**src/rtl/decode_operand_stage_if.sv**
```systemverilog
// Bus bundle between the decode stage and its neighbours: upstream
// instruction handshake, register-file read port, writeback snoop and the
// decoded bundle handed to execute.
interface decode_operand_stage_if #(
    parameter int XLEN = 32
);
    // Upstream instruction handshake
    logic            in_valid;
    logic            in_ready;
    logic [31:0]     instr_in;
    logic [XLEN-1:0] pc_in;

    // Register-file read port (addresses out, registered data back)
    logic [4:0]      rf_read_address_1;
    logic [4:0]      rf_read_address_2;
    logic [XLEN-1:0] rf_data_1;
    logic [XLEN-1:0] rf_data_2;

    // Copy of the register-file write port, used for same-edge bypass
    logic            wb_write_enable;
    logic [4:0]      wb_write_address;
    logic [XLEN-1:0] wb_write_data;

    // Decoded bundle towards execute
    logic            out_valid;
    logic            out_ready;
    logic [XLEN-1:0] out_pc;
    logic [6:0]      out_opcode;
    logic [4:0]      out_rd;
    logic [2:0]      out_funct3;
    logic [6:0]      out_funct7;
    logic [XLEN-1:0] out_imm;
    logic [XLEN-1:0] out_operand_1;
    logic [XLEN-1:0] out_operand_2;
    logic            out_writes_rd;
    logic            out_illegal;

    // Environment side: feeds instructions, register data and writebacks.
    modport master (
        output in_valid, instr_in, pc_in,
        output rf_data_1, rf_data_2,
        output wb_write_enable, wb_write_address, wb_write_data,
        output out_ready,
        input  in_ready, rf_read_address_1, rf_read_address_2,
        input  out_valid, out_pc, out_opcode, out_rd, out_funct3, out_funct7,
        input  out_imm, out_operand_1, out_operand_2, out_writes_rd, out_illegal
    );

    // Decode stage side.
    modport slave (
        input  in_valid, instr_in, pc_in,
        input  rf_data_1, rf_data_2,
        input  wb_write_enable, wb_write_address, wb_write_data,
        input  out_ready,
        output in_ready, rf_read_address_1, rf_read_address_2,
        output out_valid, out_pc, out_opcode, out_rd, out_funct3, out_funct7,
        output out_imm, out_operand_1, out_operand_2, out_writes_rd, out_illegal
    );
endinterface

```
**src/rtl/decode_operand_stage.sv**
```systemverilog
// RV32I decode stage in front of a 32x32 register file with a one-cycle
// registered read. Source addresses are driven in the accept cycle so the
// register data arrives together with the decoded bundle; a writeback that
// lands on the same edge as the read is bypassed.
module decode_operand_stage #(
    parameter int XLEN      = 32,
    parameter bit BYPASS_EN = 1'b1
) (
    input logic                   clock,
    input logic                   reset,
    decode_operand_stage_if.slave bus
);

    typedef enum logic [6:0] {
        OPC_LOAD     = 7'b0000011,
        OPC_MISC_MEM = 7'b0001111,
        OPC_OP_IMM   = 7'b0010011,
        OPC_AUIPC    = 7'b0010111,
        OPC_STORE    = 7'b0100011,
        OPC_OP       = 7'b0110011,
        OPC_LUI      = 7'b0110111,
        OPC_BRANCH   = 7'b1100011,
        OPC_JALR     = 7'b1100111,
        OPC_JAL      = 7'b1101111,
        OPC_SYSTEM   = 7'b1110011
    } opcode_e;

    // Only the source-register fields of the held instruction are ever used;
    // both are zero in the reset NOP (addi x0,x0,0).
    logic [4:0]      held_rs1;
    logic [4:0]      held_rs2;
    logic            accept;

    logic            hit_1;
    logic            hit_2;
    logic            flag_1;
    logic            flag_2;
    logic [XLEN-1:0] byp_1;
    logic [XLEN-1:0] byp_2;

    logic [6:0]      dec_opcode;
    logic [4:0]      dec_rd;
    logic [31:0]     dec_imm;
    logic            dec_rd_class;
    logic            dec_writes_rd;
    logic            dec_illegal;

    assign bus.in_ready = !bus.out_valid || bus.out_ready;
    assign accept       = bus.in_valid && bus.in_ready;

    // The register file latches these on the accept edge, so its data is
    // valid exactly when out_valid rises; while stalled it keeps re-reading
    // the held sources and therefore tracks writes landing during the stall.
    assign bus.rf_read_address_1 = accept ? bus.instr_in[19:15] : held_rs1;
    assign bus.rf_read_address_2 = accept ? bus.instr_in[24:20] : held_rs2;

    // A write hitting a source on the read edge is invisible in the registered
    // read data, so it is captured here instead. x0 never bypasses.
    assign hit_1 = BYPASS_EN && bus.wb_write_enable && (bus.wb_write_address != 5'd0)
                   && (bus.wb_write_address == bus.rf_read_address_1);
    assign hit_2 = BYPASS_EN && bus.wb_write_enable && (bus.wb_write_address != 5'd0)
                   && (bus.wb_write_address == bus.rf_read_address_2);

    assign bus.out_operand_1 = flag_1 ? byp_1 : bus.rf_data_1;
    assign bus.out_operand_2 = flag_2 ? byp_2 : bus.rf_data_2;

    assign dec_opcode = bus.instr_in[6:0];
    assign dec_rd     = bus.instr_in[11:7];

    // Immediate extraction and classification of the incoming instruction.
    // Every listed opcode ends in 2'b11, so a bad low pair also lands in default.
    always_comb begin
        // NOTE: every output of a combinational block gets a default first so
        // no path leaves it unassigned, which would infer a latch.
        dec_imm      = '0;
        dec_rd_class = 1'b0;
        dec_illegal  = 1'b0;
        case (dec_opcode)
            OPC_LOAD, OPC_OP_IMM, OPC_JALR: begin
                dec_imm      = {{20{bus.instr_in[31]}}, bus.instr_in[31:20]};
                dec_rd_class = 1'b1;
            end
            OPC_SYSTEM: begin
                dec_imm = {{20{bus.instr_in[31]}}, bus.instr_in[31:20]};
            end
            OPC_STORE: begin
                dec_imm = {{20{bus.instr_in[31]}}, bus.instr_in[31:25], bus.instr_in[11:7]};
            end
            OPC_BRANCH: begin
                dec_imm = {{19{bus.instr_in[31]}}, bus.instr_in[31], bus.instr_in[7],
                           bus.instr_in[30:25], bus.instr_in[11:8], 1'b0};
            end
            OPC_LUI, OPC_AUIPC: begin
                dec_imm      = {bus.instr_in[31:12], 12'h000};
                dec_rd_class = 1'b1;
            end
            OPC_JAL: begin
                dec_imm      = {{11{bus.instr_in[31]}}, bus.instr_in[31], bus.instr_in[19:12],
                                bus.instr_in[20], bus.instr_in[30:21], 1'b0};
                dec_rd_class = 1'b1;
            end
            OPC_OP: begin
                dec_rd_class = 1'b1;
            end
            OPC_MISC_MEM: begin
                dec_imm = '0;
            end
            default: begin
                dec_illegal = 1'b1;
            end
        endcase
        dec_writes_rd = dec_rd_class && (dec_rd != 5'd0);
    end

    // Bundle register: load on accept, drop valid when consumed, else hold.
    always_ff @(posedge clock or negedge reset) begin
        // NOTE: the reset is asynchronous, so it sits in the sensitivity list
        // and takes effect (addresses back to x0) without waiting for a clock.
        if (!reset) begin
            held_rs1          <= 5'd0;
            held_rs2          <= 5'd0;
            bus.out_valid     <= 1'b0;
            bus.out_pc        <= '0;
            bus.out_opcode    <= '0;
            bus.out_rd        <= '0;
            bus.out_funct3    <= '0;
            bus.out_funct7    <= '0;
            bus.out_imm       <= '0;
            bus.out_writes_rd <= 1'b0;
            bus.out_illegal   <= 1'b0;
        end else if (accept) begin
            // NOTE: state registers use non-blocking assignment so every
            // register samples pre-edge values regardless of statement order.
            held_rs1          <= bus.instr_in[19:15];
            held_rs2          <= bus.instr_in[24:20];
            bus.out_valid     <= 1'b1;
            bus.out_pc        <= bus.pc_in;
            bus.out_opcode    <= dec_opcode;
            bus.out_rd        <= dec_rd;
            bus.out_funct3    <= bus.instr_in[14:12];
            bus.out_funct7    <= bus.instr_in[31:25];
            bus.out_imm       <= dec_imm;
            bus.out_writes_rd <= dec_writes_rd;
            bus.out_illegal   <= dec_illegal;
        end else if (bus.out_ready) begin
            bus.out_valid <= 1'b0;
        end
    end

    // Bypass capture, re-evaluated on every edge alongside the register read.
    always_ff @(posedge clock or negedge reset) begin
        if (!reset) begin
            flag_1 <= 1'b0;
            flag_2 <= 1'b0;
            byp_1  <= '0;
            byp_2  <= '0;
        end else begin
            flag_1 <= hit_1;
            flag_2 <= hit_2;
            if (hit_1) begin
                byp_1 <= bus.wb_write_data;
            end
            if (hit_2) begin
                byp_2 <= bus.wb_write_data;
            end
        end
    end

endmodule

```
**src/flat_wrapper.sv**
```systemverilog
// flat-port wrapper written by rule: the top's interface ports become plain ports
module decode_operand_stage_flat 
#(
    parameter int XLEN      = 32,
    parameter bit BYPASS_EN = 1'b1
)
  (clock, reset, bus_in_valid, bus_instr_in, bus_pc_in, bus_rf_data_1, bus_rf_data_2, bus_wb_write_enable, bus_wb_write_address, bus_wb_write_data, bus_out_ready, bus_in_ready, bus_rf_read_address_1, bus_rf_read_address_2, bus_out_valid, bus_out_pc, bus_out_opcode, bus_out_rd, bus_out_funct3, bus_out_funct7, bus_out_imm, bus_out_operand_1, bus_out_operand_2, bus_out_writes_rd, bus_out_illegal);
  decode_operand_stage_if #(.XLEN(XLEN)) bus_i ();
  input logic clock;
  input logic reset;
  input wire logic [$bits(bus_i.in_valid)-1:0] bus_in_valid;
  input wire logic [$bits(bus_i.instr_in)-1:0] bus_instr_in;
  input wire logic [$bits(bus_i.pc_in)-1:0] bus_pc_in;
  input wire logic [$bits(bus_i.rf_data_1)-1:0] bus_rf_data_1;
  input wire logic [$bits(bus_i.rf_data_2)-1:0] bus_rf_data_2;
  input wire logic [$bits(bus_i.wb_write_enable)-1:0] bus_wb_write_enable;
  input wire logic [$bits(bus_i.wb_write_address)-1:0] bus_wb_write_address;
  input wire logic [$bits(bus_i.wb_write_data)-1:0] bus_wb_write_data;
  input wire logic [$bits(bus_i.out_ready)-1:0] bus_out_ready;
  output wire logic [$bits(bus_i.in_ready)-1:0] bus_in_ready;
  output wire logic [$bits(bus_i.rf_read_address_1)-1:0] bus_rf_read_address_1;
  output wire logic [$bits(bus_i.rf_read_address_2)-1:0] bus_rf_read_address_2;
  output wire logic [$bits(bus_i.out_valid)-1:0] bus_out_valid;
  output wire logic [$bits(bus_i.out_pc)-1:0] bus_out_pc;
  output wire logic [$bits(bus_i.out_opcode)-1:0] bus_out_opcode;
  output wire logic [$bits(bus_i.out_rd)-1:0] bus_out_rd;
  output wire logic [$bits(bus_i.out_funct3)-1:0] bus_out_funct3;
  output wire logic [$bits(bus_i.out_funct7)-1:0] bus_out_funct7;
  output wire logic [$bits(bus_i.out_imm)-1:0] bus_out_imm;
  output wire logic [$bits(bus_i.out_operand_1)-1:0] bus_out_operand_1;
  output wire logic [$bits(bus_i.out_operand_2)-1:0] bus_out_operand_2;
  output wire logic [$bits(bus_i.out_writes_rd)-1:0] bus_out_writes_rd;
  output wire logic [$bits(bus_i.out_illegal)-1:0] bus_out_illegal;
  assign bus_i.in_valid = bus_in_valid;
  assign bus_i.instr_in = bus_instr_in;
  assign bus_i.pc_in = bus_pc_in;
  assign bus_i.rf_data_1 = bus_rf_data_1;
  assign bus_i.rf_data_2 = bus_rf_data_2;
  assign bus_i.wb_write_enable = bus_wb_write_enable;
  assign bus_i.wb_write_address = bus_wb_write_address;
  assign bus_i.wb_write_data = bus_wb_write_data;
  assign bus_i.out_ready = bus_out_ready;
  assign bus_in_ready = bus_i.in_ready;
  assign bus_rf_read_address_1 = bus_i.rf_read_address_1;
  assign bus_rf_read_address_2 = bus_i.rf_read_address_2;
  assign bus_out_valid = bus_i.out_valid;
  assign bus_out_pc = bus_i.out_pc;
  assign bus_out_opcode = bus_i.out_opcode;
  assign bus_out_rd = bus_i.out_rd;
  assign bus_out_funct3 = bus_i.out_funct3;
  assign bus_out_funct7 = bus_i.out_funct7;
  assign bus_out_imm = bus_i.out_imm;
  assign bus_out_operand_1 = bus_i.out_operand_1;
  assign bus_out_operand_2 = bus_i.out_operand_2;
  assign bus_out_writes_rd = bus_i.out_writes_rd;
  assign bus_out_illegal = bus_i.out_illegal;
  decode_operand_stage #(.XLEN(XLEN), .BYPASS_EN(BYPASS_EN)) u_core (.clock(clock), .reset(reset), .bus(bus_i));
endmodule
```
**config.mk**
```make
export PLATFORM = ihp-sg13g2
export DESIGN_NAME = decode_operand_stage_flat
export DESIGN_NICKNAME = d
export VERILOG_FILES = /design/src/rtl/decode_operand_stage_if.sv /design/src/rtl/decode_operand_stage.sv /design/src/flat_wrapper.sv
export SDC_FILE = /design/constraint.sdc
export NUM_CORES = 1
export LEC_CHECK = 0
export ABC_AREA = 1
export BUFFER_PORTS_ARGS = -buffer_cell sg13g2_buf_4
export CAP_MARGIN = 10
export CELL_PAD_IN_SITES_DETAIL_PLACEMENT = 1
export CELL_PAD_IN_SITES_GLOBAL_PLACEMENT = 2
export CORE_ASPECT_RATIO = 1.5
export CORE_UTILIZATION = 34
export DETAILED_ROUTE_END_ITERATION = 7
export PLACE_DENSITY_LB_ADDON = 0.1
export SLEW_MARGIN = 10
export SYNTH_ARGS = -nofsm -noshare
export SYNTH_HDL_FRONTEND = slang
export SYNTH_SLANG_ARGS = --single-unit
```
**constraint.sdc**
```tcl
create_clock -name clock -period 1.72 [get_ports clock]
set_input_delay 0.086 -clock clock [delete_from_list [all_inputs] [get_ports clock]]
set_output_delay 0.086 -clock clock [all_outputs]
set_load 0.05 [all_outputs]
```
== After elaboration in Yosys (flattened, before gate mapping) ==
Cells that the tools add are included.
Word-level totals
  flip-flop bits (word level): 165
  bits of input ports: 170
  output and inout bits: 164
  logic and storage cells: 51
Cells by class
  equal/unequal tests: 13
  mux-type cells: 9
  reductions and logical operators: 14
Operators by type and width (count)
  $pmux W32 S5: 1
  $mux W32: 2
  $eq A7 B7 Y1 const B: 4
  $eq A7 B6 Y1 const B: 3
  $eq A7 B5 Y1 const B: 2
  $reduce_or A11 Y1: 1
  $eq A5 B5 Y1: 2
  $mux W5: 2
  $reduce_bool A5 Y1: 2
  $eq A7 B2 Y1 const B: 1
  $eq A7 B4 Y1 const B: 1
  $reduce_or A7 Y1: 1
  $logic_and A1 B1 Y1: 5
  $mux W1: 4
  $reduce_or A4 Y1: 1
  $reduce_bool A2 Y1: 1
  $reduce_or A2 Y1: 1
  $logic_not A1 Y1: 1
  $logic_or A1 B1 Y1: 1

== Logic depth before layout (Yosys ltp) ==
Gate-level depths: netlist of run 1.
  depth in word-level cells: 6
  depth in mapped cells: 14
  depth with buffers taken out: 12

== Least setup slack after synthesis of run 1 ==
Ideal clock, no wire load.
  kind: reg2reg
  start point: reg, netlist name u_core.bus.out_valid
  end point: reg u_core.byp_1[11]
  setup time: 0.119 ns
  arrival time: 1.610 ns
  data required time: 1.601 ns
  path slack: -0.009 ns
  cell stages (with the launch flop): 10
  buffers on the path: 2
  period minus slack after synthesis: 1.729 ns
  cells stage by stage: dfrbpq_1 -> nand2_2 -> nand2_2 -> buf_4 -> o21ai_1 -> xnor2_1 -> nor2_2 -> buf_1 -> nand3_1 -> nand2_1
Between the ends
  longest elaborated chain between the ends: 6
RTL lines
  $logic_not A1 Y1: RTL line decode_operand_stage.sv:48  | assign bus.in_ready = !bus.out_valid || bus.out_ready;
  $logic_or A1 B1 Y1: RTL line decode_operand_stage.sv:48
  $logic_and A1 B1 Y1: RTL line decode_operand_stage.sv:49  | assign accept = bus.in_valid && bus.in_ready;
  $mux W5
  via bus_rf_read_address_1[0]: RTL line flat_wrapper.sv:21  | output wire logic [$bits(bus_i.rf_read_address_1)-1:0] bus_rf_read_address_1;
  $eq A5 B5 Y1: RTL line decode_operand_stage.sv:60  | && (bus.wb_write_address == bus.rf_read_address_1);
  $logic_and A1 B1 Y1: RTL line decode_operand_stage.sv:60
  end signal: assignment: RTL line decode_operand_stage.sv:161  | byp_1 <= bus.wb_write_data;
  end: declaration: RTL line decode_operand_stage.sv:38  | logic [XLEN-1:0] byp_1;
The timed path passes the listed nets, and every way through them passes these cells.
A chain may end at the register's enable or synchronous reset.

== Worst setup path after layout of run 1 ==
  start point: in bus_instr_in[6]
  end point: reg, netlist name u_core.bus.out_imm[18]
Between the ends
  longest elaborated chain between the ends: 3
  elaborated cells between the ends (all ways): 12
  those cells by class: 9 x eq/ne; 1 x mux; 2 x reduce/logical
RTL lines
  start: declaration: RTL line flat_wrapper.sv:12  | input wire logic [$bits(bus_i.instr_in)-1:0] bus_instr_in;
  $eq A7 B2 Y1, or another cell as far along: RTL line decode_operand_stage.sv:78  | case (dec_opcode)
  $reduce_or A4 Y1 (no source line) / $reduce_or A2 Y1 (equally long branches)
  $pmux W32 S5 *: RTL line decode_operand_stage.sv:78
Every way passes the cells marked *; elsewhere a longest branch is shown, timed or not.

==> flow_metrics.tcl, run 1 <==
set metrics [dict create \
    status "finished, violations left" \
    failed_checks "fanout limit" \
    die_h_um 284 \
    drt-metal2-wl_um 22400 \
    n_antenna_cell 0 \
    yosys.area_share.simple_pct 20.2 \
    nets 1494 \
    grt_pass1_wl_um 62300 \
    synth.area.top_cells "dfrbpq_1 (58%), mux2_1 (12%), nand2_1 (12%)" \
    synth-xor-area-share_pct 0.311 \
    fill_cells 2555 \
    dr_wl_metal3_um 19400 \
    grt.total_usage_pct 9.79 \
    cts-root-buf "buf_8" \
    wl_um 42100 \
    synth_cell_types 23 \
    setup_viol_count_final 0 \
    setup_tns_ns 0 \
    startpoint_type "input pin" \
    synth.net_count 944 \
    worst_slew_pin_slew_ns 0.275 \
    slew_viol_final 0 \
    gp_congestion 0.556 \
    drt_iter0_drc 262 \
    crit_required_ns 1.98 \
    via_count 7192 \
    cts_max_level 5 \
    yosysMostFrequentCell "nand2_1" \
    peakVddDrop_mv 12.2 \
    wl_metal4_um 286 \
    dr.pass1.iters 4 \
    tritoncts "built" \
    yosysWarnings 1 \
    viasPerCell 5.42 \
    grt_max_degree 17 \
    synth_cells 774 \
    cts.sinks 165 \
    end_kind "flop" \
    place_area_sq_um 19300 \
    rsz0062_at_grt "no" \
    avgRoutedWirePerCell_um 31.7 \
    power.leakage_nw 1230 \
    skew_ns 0.00649 \
    cap_violations 0 \
    taps 0 \
    fp.dieW_um 201 \
    finalHoldViolations 0 \
    initial_core_util_pct 34.5 \
    port_buffers 333 \
    hold_path.startpoint "bus_instr_in[24]" \
    stdcell_area_sq_um 22500 \
    grt_pass1_vias 8212 \
    drc_errors 0 \
    synth_comb_area_leader "simple AND/OR/NAND/NOR gates" \
    synth.cell_area_sq_um 14000 \
    cts_made_buffers 49 \
    fmax_mhz 639 \
    clk_path_buf_depth 3 \
    power_density_nw_per_um2 576 \
    synth_area_leader_cell "dfrbpq_1" \
    area_growth_pct 60.7 \
    crit_arrival_ns 1.82 \
    ys_ff_latch 165 \
    synth_compound_area_share_pct 4.85 \
    syn_area_per_cell_sq_um 18.1 \
    layout-drive-gt1-share_pct 31.2 \
    ant_nets 0 \
    synthMuxAreaShare_pct 12.4 \
    antenna_found_initial 0 \
    drv_fanout 1 \
    min_path_type "in -> reg" \
    fin_crit_ns 1.56 \
    r2r-start "u_core.bus.out_valid$_DFFE_PN0P_" \
    row_count 65 \
    ys_seq_area_share_pct 57.7 \
    synth_top_area_share_pct 57.7 \
    synth_common_cells "nand2_1 (230), dfrbpq_1 (165), mux2_1 (96), nand3_1 (91), inv_1 (42)" \
    synth_ff_type "dfrbpq_1" \
    insertion_delay_ns 0.38 \
    die_area_sq_um 56900 \
    clkSlewWorstSetupHoldPaths_ns 0.03 \
    dp_hpwl_um 33400 \
    pin_count 334 \
    critPathMaxFanout 5 \
    grt_overflow 0 \
    max_slew_margin_pct 89.0 \
    crit_type "in -> reg" \
    crit_start "bus_instr_in[6]" \
    core_sq_um 40600 \
    hold_slack_ns 0.0498 \
    min_period_over_period_pct 91.0 \
]
layout make-up:
type | count | area (sq um) | share of cell area [%]
flip-flops and latches | 165 | 8080 | 35.9
repair buffers | 547 | 7370 | 32.7
multi-input cells | 519 | 5290 | 23.5
clock buffers | 50 | 1510 | 6.71
inverters | 42 | 229 | 1.02
clock inverters | 5 | 27.2 | 0.121
registers in the layout, indices dropped and copies added, names as in the netlist:
register / count
u_core.bus.out_illegal: 1
u_core.bus.out_opcode: 7
u_core.held_rs1: 5
u_core.flag_1: 1
u_core.flag_2: 1
u_core.held_rs2: 5
u_core.bus.out_funct7: 7
u_core.byp_2: 32
u_core.bus.out_funct3: 3
u_core.bus.out_writes_rd: 1
u_core.bus.out_pc: 32
u_core.bus.out_valid: 1
u_core.byp_1: 32
u_core.bus.out_imm: 32
u_core.bus.out_rd: 5
worst max-delay path, cell delays in order:
cell	delay (ns)
dlygate4sd3_1	0.37
buf_4	0.09
inv_1	0.08
nor3_1	0.05
buf_1	0.10
nand3_1	0.05
nand2_1	0.06
nor2b_1	0.16
nand2_1	0.15
nand2_1	0.14
a21oi_1	0.09
dlygate4sd3_1	0.39
layer usage:
| layer | part of all wire (%) | up-vias | global-route usage (%) |
|---|---|---|---|
| Metal2 | 53 | 3347 | 24.1 |
| Metal5 | 0.0047 | - | 0 |
| Metal1 | - | 3815 | - |
| Metal3 | 46 | 28 | 15.8 |
| Metal4 | 0.68 | 2 | 0 |
cell families (layout without fill, tap and decap cells):
logic type,count (synthesis),count (layout)
AND/OR/NAND/NOR,355,355
flip-flops,165,165
multiplexers,96,96
buffers and inverters,90,644
AO/OA/AOI/OAI,65,65
XOR/XNOR,3,3
final timing paths:
path | to | slack (ns) | cells past startpoint
max | u_core.bus.out_imm[18]$_DFFE_PN0P_ | 0.16 | 12
min | u_core.bus.out_imm[4]$_DFFE_PN0P_ | 0.05 | 4
max reg2reg | u_core.byp_2[25]$_DFFE_PN0P_ | 0.16 | 12
min reg2reg | u_core.byp_1[23]$_DFFE_PN0P_ | 0.28 | 2
max in group asynchronous | u_core.byp_2[5]$_DFFE_PN0P_ | 1.20 | 4
min in group asynchronous | u_core.held_rs1[3]$_DFF_PN0_ | 0.06 | 2
through the flow:
step                      utilization, %  std cells  power (mW)  setup WS [ns]
final                               55.5       1328        13.0          0.156
after global routing                55.5       1328        13.4       0.000851
after CTS                           55.3       1324        13.0         0.0530
after detailed placement            47.5       1170        8.80         0.0576
after global placement              47.5       1169        8.76          0.164
after floorplan                        -        774        7.73         0.0221
power by group:
group	internal, mW	total [mW]	switching (mW)
registers	6.30	6.62	0.325
clock network	2.77	4.07	1.29
logic	1.02	2.27	1.25
repair_timing:
item | 4_1_cts | 5_1_grt
endpoints found under the hold margin | 145 | 0
resized for setup | 0 | 9
setup endpoints to repair | 0 | 40
setup buffers | 0 | 4
hold buffers | 99 | 0
cell usage in the layout, fill, tap and decap left out, types with 3 or more instances in the layout:
| cell type | Yosys | routed |
|---|---|---|
| xnor2_1 | 3 | 3 |
| nand2_1 | 230 | 230 |
| mux2_1 | 96 | 96 |
| dfrbpq_1 | 165 | 164 |
| inv_1 | 42 | 47 |
| buf_8 | 0 | 35 |
| nand2b_1 | 3 | 3 |
| a22oi_1 | 20 | 20 |
| nand3_1 | 91 | 91 |
| nor3_1 | 3 | 3 |
| buf_16 | 0 | 16 |
| nor2b_1 | 9 | 8 |
| a21o_1 | 15 | 15 |
| buf_1 | 30 | 93 |
| nor2_1 | 7 | 7 |
| nand2_2 | 4 | 4 |
| buf_4 | 5 | 335 |
| a21oi_1 | 12 | 12 |
| o21ai_1 | 18 | 18 |
| buf_2 | 13 | 19 |
| dlygate4sd3_1 | 0 | 99 |
| nor4_1 | 3 | 3 |
(Power assumes the default switching activity.)
==> run 2, diff against run 1 <==
--- a/config.mk
+++ b/config.mk
@@ -11,9 +11,9 @@
 export CELL_PAD_IN_SITES_DETAIL_PLACEMENT = 1
 export CELL_PAD_IN_SITES_GLOBAL_PLACEMENT = 2
 export CORE_ASPECT_RATIO = 1.5
-export CORE_UTILIZATION = 34
+export CORE_UTILIZATION = 32
 export DETAILED_ROUTE_END_ITERATION = 7
-export PLACE_DENSITY_LB_ADDON = 0.1
+export PLACE_DENSITY_LB_ADDON = 0.05
 export SLEW_MARGIN = 10
 export SYNTH_ARGS = -nofsm -noshare
 export SYNTH_HDL_FRONTEND = slang
==> constraint.sdc (replaced) <==
create_clock -name clock -period 1.5 [get_ports clock]
set_input_delay 0.075 -clock clock [delete_from_list [all_inputs] [get_ports clock]]
set_output_delay 0.075 -clock clock [all_outputs]
set_load 0.05 [all_outputs]
==> flow_metrics.tcl, run 2 (same netlist as run 1, synthesis figures left out) <==
set metrics [dict create \
    status "finished, violations left" \
    power_density_nw_per_um2 651 \
    cts-root-buf "buf_8" \
    drv_fanout 1 \
    die_h_um 291 \
    r2r_slack_ns 0.12 \
    port_buffers 333 \
    n_antenna_cell 0 \
    clkSlewWorstSetupHoldPaths_ns 0.03 \
    wl_um 41900 \
    setup_tns_ns 0 \
    row_count 67 \
    min_path_type "in -> reg" \
    initial_core_util_pct 32.5 \
    drt-metal2-wl_um 21400 \
    cts_made_buffers 49 \
    grt_overflow 0 \
    hold_path.startpoint "bus_out_ready" \
    cts.sinks 165 \
    startpoint_type "flop" \
    worstHoldEndpoint "u_core.bus.out_valid$_DFFE_PN0P_" \
    cp_cell_sequence "nand2_2, nand2_2, buf_4, buf_2, buf_2, buf_2, buf_1, mux2_1" \
    pin_count 334 \
    area_growth_pct 62.9 \
    drc_errors 0 \
    finalHoldViolations 0 \
    ant_nets 0 \
    clk_path_buf_depth 3 \
    min_period_over_period_pct 92.0 \
    skew_ns 0.00603 \
    avgRoutedWirePerCell_um 31.3 \
    antenna_found_initial 0 \
    wl_metal4_um 480 \
    dp_hpwl_um 33900 \
    fp.dieW_um 206 \
    critPathMaxFanout 8 \
    insertion_delay_ns 0.38 \
    layout-drive-gt1-share_pct 33.1 \
    die_area_sq_um 60000 \
    power.total_mw 14.9 \
    r2r-start "u_core.bus.out_valid$_DFFE_PN0P_" \
    failed_checks "fanout limit" \
    final_core_util_pct 52.9 \
    grt_pass1_wl_um 62400 \
    core_sq_um 43200 \
    max_slew_margin_pct 89.3 \
    whs_path_depth 5 \
    slew_viol_final 0 \
    grt_max_degree 17 \
    tritoncts "built" \
    peakVddDrop_mv 24.9 \
    slowest_delay_ns 0.19 \
    dp.cells 1172 \
    instances_no_fill 1340 \
    end_kind "flop" \
    dr_wl_metal3_um 20000 \
    fmax_mhz 725 \
    crit_required_ns 1.76 \
    grt_pass1_vias 8347 \
    final_cell_mix "buf_4 (349), nand2_1 (223), dfrbpq_1 (164)" \
    crit_type "reg -> reg" \
    cp_slowest_cell "dfrbpq_2" \
    viasPerCell 5.39 \
    drt_iter0_drc 266 \
    cp_common_cell "buf_2" \
    final_common_cell "buf_4" \
    gp_congestion 0.566 \
    grt.total_usage_pct 9.39 \
    cap_violations 0 \
    timing.rr.end "u_core.bus.out_pc[5]$_DFFE_PN0P_" \
    nets 1506 \
    cts_max_level 5 \
    power.leakage_nw 1380 \
    taps 0 \
    reg2regPathDepth 8 \
    fin_crit_ns 1.38 \
    dr.pass1.iters 5 \
    crit_arrival_ns 1.64 \
    worst_slew_pin_slew_ns 0.269 \
    via_count 7218 \
    setup_viol_count_final 0 \
]
## run 2: report_power, final
| part | switching [mW] | internal, mW |
|---|---|---|
| clock | 1.45 | 3.18 |
| combinational | 1.42 | 1.21 |
| sequential | 0.375 | 7.22 |
| total | 3.25 | 11.6 |
## run 2: worst max path at each step
stage	from	endpoint	depth (start not counted)
2_1_floorplan	u_core.bus.out_valid$_DFFE_PN0P_	u_core.byp_1[11]$_DFFE_PN0P_	10
3_3_place_gp	u_core.bus.out_valid$_DFFE_PN0P_	u_core.bus.out_pc[10]$_DFFE_PN0P_	8
3_5_place_dp	u_core.bus.out_valid$_DFFE_PN0P_	u_core.bus.out_pc[11]$_DFFE_PN0P_	8
4_1_cts	u_core.flag_2$_DFF_PN0_	bus_out_operand_2[14]	3
5_1_grt	u_core.bus.out_valid$_DFFE_PN0P_	u_core.byp_2[26]$_DFFE_PN0P_	13
6_report	u_core.bus.out_valid$_DFFE_PN0P_	u_core.bus.out_pc[5]$_DFFE_PN0P_	8
## run 2: critical path, delay by kind of cell (launching register included)
family / cells / cell delay, ns
buf+inv: 5 / 0.73
flops: 1 / 0.19
mux: 1 / 0.19
simple gates: 2 / 0.14
## run 2: per-stage QoR
stage | worst slack, ns | cell area, sq um | hold WS, ns
floorplan | -0.185 | 14000 | 0.172
global placement | 0.0199 | 19400 | 0.257
detailed placement | -0.0258 | 19400 | 0.261
CTS | 0.0130 | 22600 | 0.00306
global route | -0.000279 | 22800 | 0.0190
finish | 0.120 | 22800 | 0.0281
## run 2: what timing repair did
| item | in CTS | in global routing |
|---|---|---|
| pin swaps | 2 | 11 |
| gates resized for setup | 5 | 27 |
| setup buffers | 1 | 14 |
| gates cloned | 0 | 0 |
| endpoints found under the setup margin | 12 | 99 |
| endpoints found under the hold margin | 151 | 0 |
| hold buffers | 98 | 0 |
## run 2: cell type report
cell class	instances	area (sq um)
inverters	42	230
multi-input cells	519	5320
repair buffers	559	7650
fillers	2749	20300
clock buffers	50	1510
flip-flops and latches	165	8080
clock inverters	5	27.2
## run 2: layer usage
metal / vias to the layer above / track usage, % / share of wire (%)
Metal4: 2 / 0 / 1.1
Metal3: 50 / 15.7 / 48
Metal2: 3309 / 22.4 / 51
Metal1: 3857 / - / -
Metal5: - / 0 / 0.026
==> run 3, diff against run 2 <==
--- a/config.mk
+++ b/config.mk
@@ -14,6 +14,7 @@
 export CORE_UTILIZATION = 32
 export DETAILED_ROUTE_END_ITERATION = 7
 export PLACE_DENSITY_LB_ADDON = 0.05
+export RECOVER_POWER = 50
 export SLEW_MARGIN = 10
 export SYNTH_ARGS = -nofsm -noshare
 export SYNTH_HDL_FRONTEND = slang
==> flow_metrics.tcl, run 3 (same netlist as run 1, synthesis figures left out) <==
set metrics [dict create \
    status "finished, violations left" \
    failed_checks "fanout limit" \
    cts_max_level 5 \
    drt-metal2-wl_um 21500 \
    final_core_util_pct 51.3 \
    max_slew_margin_pct 88.0 \
    row_count 67 \
    dr.pass1.iters 4 \
    final_cell_mix "buf_4 (258), nand2_1 (225), buf_1 (180)" \
    cp-endpoint "u_core.byp_2[26]$_DFFE_PN0P_" \
    startpoint_type "flop" \
    tritoncts "built" \
    taps 0 \
    antenna_found_initial 0 \
    clk_path_buf_depth 3 \
    n_antenna_cell 0 \
    crit_start "u_core.bus.out_valid$_DFFE_PN0P_" \
    worst_slack_ns 0.108 \
    initial_core_util_pct 32.5 \
    p_sw_share_pct 22.0 \
    grt_overflow 0 \
    cts.sinks 165 \
    via_count 7236 \
    insertion_delay_ns 0.38 \
    grt.total_usage_pct 9.39 \
    power.leakage_nw 1400 \
    viasPerCell 5.40 \
    switching_power_mw 3.24 \
    reg2regPathDepth 12 \
    timing.rr.end "u_core.byp_2[26]$_DFFE_PN0P_" \
    cap_violations 0 \
    drt_iter0_drc 269 \
    r2r_slack_ns 0.11 \
    r2r-start "u_core.bus.out_valid$_DFFE_PN0P_" \
    place_ws_ns -0.0258 \
    grt_pass1_vias 8347 \
    wl_metal4_um 374 \
    clkSlewWorstSetupHoldPaths_ns 0.03 \
    end_kind "flop" \
    fmax_mhz 719 \
    drv_fanout 1 \
    drc_errors 0 \
    crit_required_ns 1.76 \
    stdcell_area_sq_um 22100 \
    grt_pass1_wl_um 62400 \
    setup_tns_ns 0 \
    cts_made_buffers 49 \
    dp_hpwl_um 33900 \
    dr_wl_metal3_um 20200 \
    layout-drive-gt1-share_pct 25.9 \
    worst_slew_pin_slew_ns 0.300 \
    finalHoldViolations 0 \
    peakVddDrop_mv 25.0 \
    fp.dieW_um 206 \
    pwr-share-clk_pct 31.6 \
    power_density_nw_per_um2 663 \
    p_comb_share_pct 16.8 \
    wl_um 42100 \
    avgRoutedWirePerCell_um 31.4 \
    fin_crit_ns 1.39 \
    setup_viol_count_final 0 \
    pin_count 334 \
    port_buffers 333 \
    hold_slack_ns 0.0273 \
    core_sq_um 43200 \
    nets 1506 \
    crit_type "reg -> reg" \
    grt_max_degree 17 \
    final_common_cell "buf_4" \
    ant_nets 0 \
    die_h_um 291 \
    crit_arrival_ns 1.65 \
    gp_congestion 0.566 \
    critPathMaxFanout 8 \
    die_area_sq_um 60000 \
    place_area_sq_um 19400 \
    p_int_mw 11.4 \
    cts-root-buf "buf_8" \
    min_path_type "in -> reg" \
    area_growth_pct 58.1 \
    slew_viol_final 0 \
    p_seq_share_pct 51.6 \
    skew_ns 0.00586 \
    min_period_over_period_pct 92.8 \
]
[run 3: cell types whose count changed in the layout (fill, tap and decap cells not counted)]
cell | previous run | this run
buf_2 | 20 | 16
nand2_1 | 223 | 225
nand2_2 | 11 | 9
buf_4 | 349 | 258
buf_1 | 85 | 180
[run 3: how the worst min path moves through the flow]
stage	from	to	slack [ns]	cells past startpoint
after floorplan	reset	u_core.bus.out_funct3[0]$_DFFE_PN0P_	0.17	0
after global placement	bus_wb_write_data[9]	u_core.byp_2[9]$_DFFE_PN0P_	0.26	3
after detailed placement	bus_wb_write_data[9]	u_core.byp_1[9]$_DFFE_PN0P_	0.26	3
after CTS	bus_out_ready	u_core.bus.out_valid$_DFFE_PN0P_	0.003	5
after global routing	bus_out_ready	u_core.bus.out_valid$_DFFE_PN0P_	0.02	5
final	bus_out_ready	u_core.bus.out_valid$_DFFE_PN0P_	0.03	5
[run 3: layout make-up]
cell class,instances,area [sq um]
Sequential cell,165,8080
Multi-Input combinational cell,519,5320
Clock inverter,5,27.2
Fill cell,2809,21000
Clock buffer,50,1510
Inverter,42,230
Timing Repair Buffer,559,6980
[run 3: critical path: stages, from the launching register on]
cell and delay, ns:
dfrbpq_2 0.18, nand2_2 0.05, buf_4 0.11, nand3_1 0.15, nand2_1 0.09, nand2_1 0.06, nand2_1 0.05, nand2_2 0.06
nor2_2 0.14, buf_8 0.12, buf_4 0.11, nand3_1 0.10, nand2_1 0.05
[run 3: per-layer routing]
| layer | track usage [%] | vias up | share of wire [%] |
|---|---|---|---|
| Metal5 | 0 | - | 0 |
| Metal4 | 0 | 0 | 0.89 |
| Metal3 | 15.7 | 29 | 48 |
| Metal2 | 22.4 | 3347 | 51 |
| Metal1 | - | 3860 | - |
[run 3: repair_timing]
action                                  4_1_cts  5_1_grt
gates resized for setup                       5       27
endpoints found under the hold margin       151        0
pin swaps                                     2       11
setup buffers                                 1       14
endpoints found under the setup margin       12       99
hold buffers                                 98        0
[run 3: through the flow]
stage | instances | power (mW)
floorplan | 774 | 8.87
global placement | 1172 | 10.1
detailed placement | 1172 | 10.1
CTS | 1326 | 15.0
global route | 1340 | 15.3
finish | 1340 | 14.7
[run 3: power by group through the flow]
| stage | registers, mW | logic (mW) | clock network [mW] |
|---|---|---|---|
| 4_1_cts | 7.62 | 2.64 | 4.70 |
| 5_1_grt | 7.67 | 2.68 | 4.90 |
| 3_5_place_dp | 7.66 | 2.46 | 0 |
| 2_1_floorplan | 7.92 | 0.955 | 0 |
| 6_report | 7.58 | 2.47 | 4.63 |
| 3_3_place_gp | 7.65 | 2.42 | 0 |
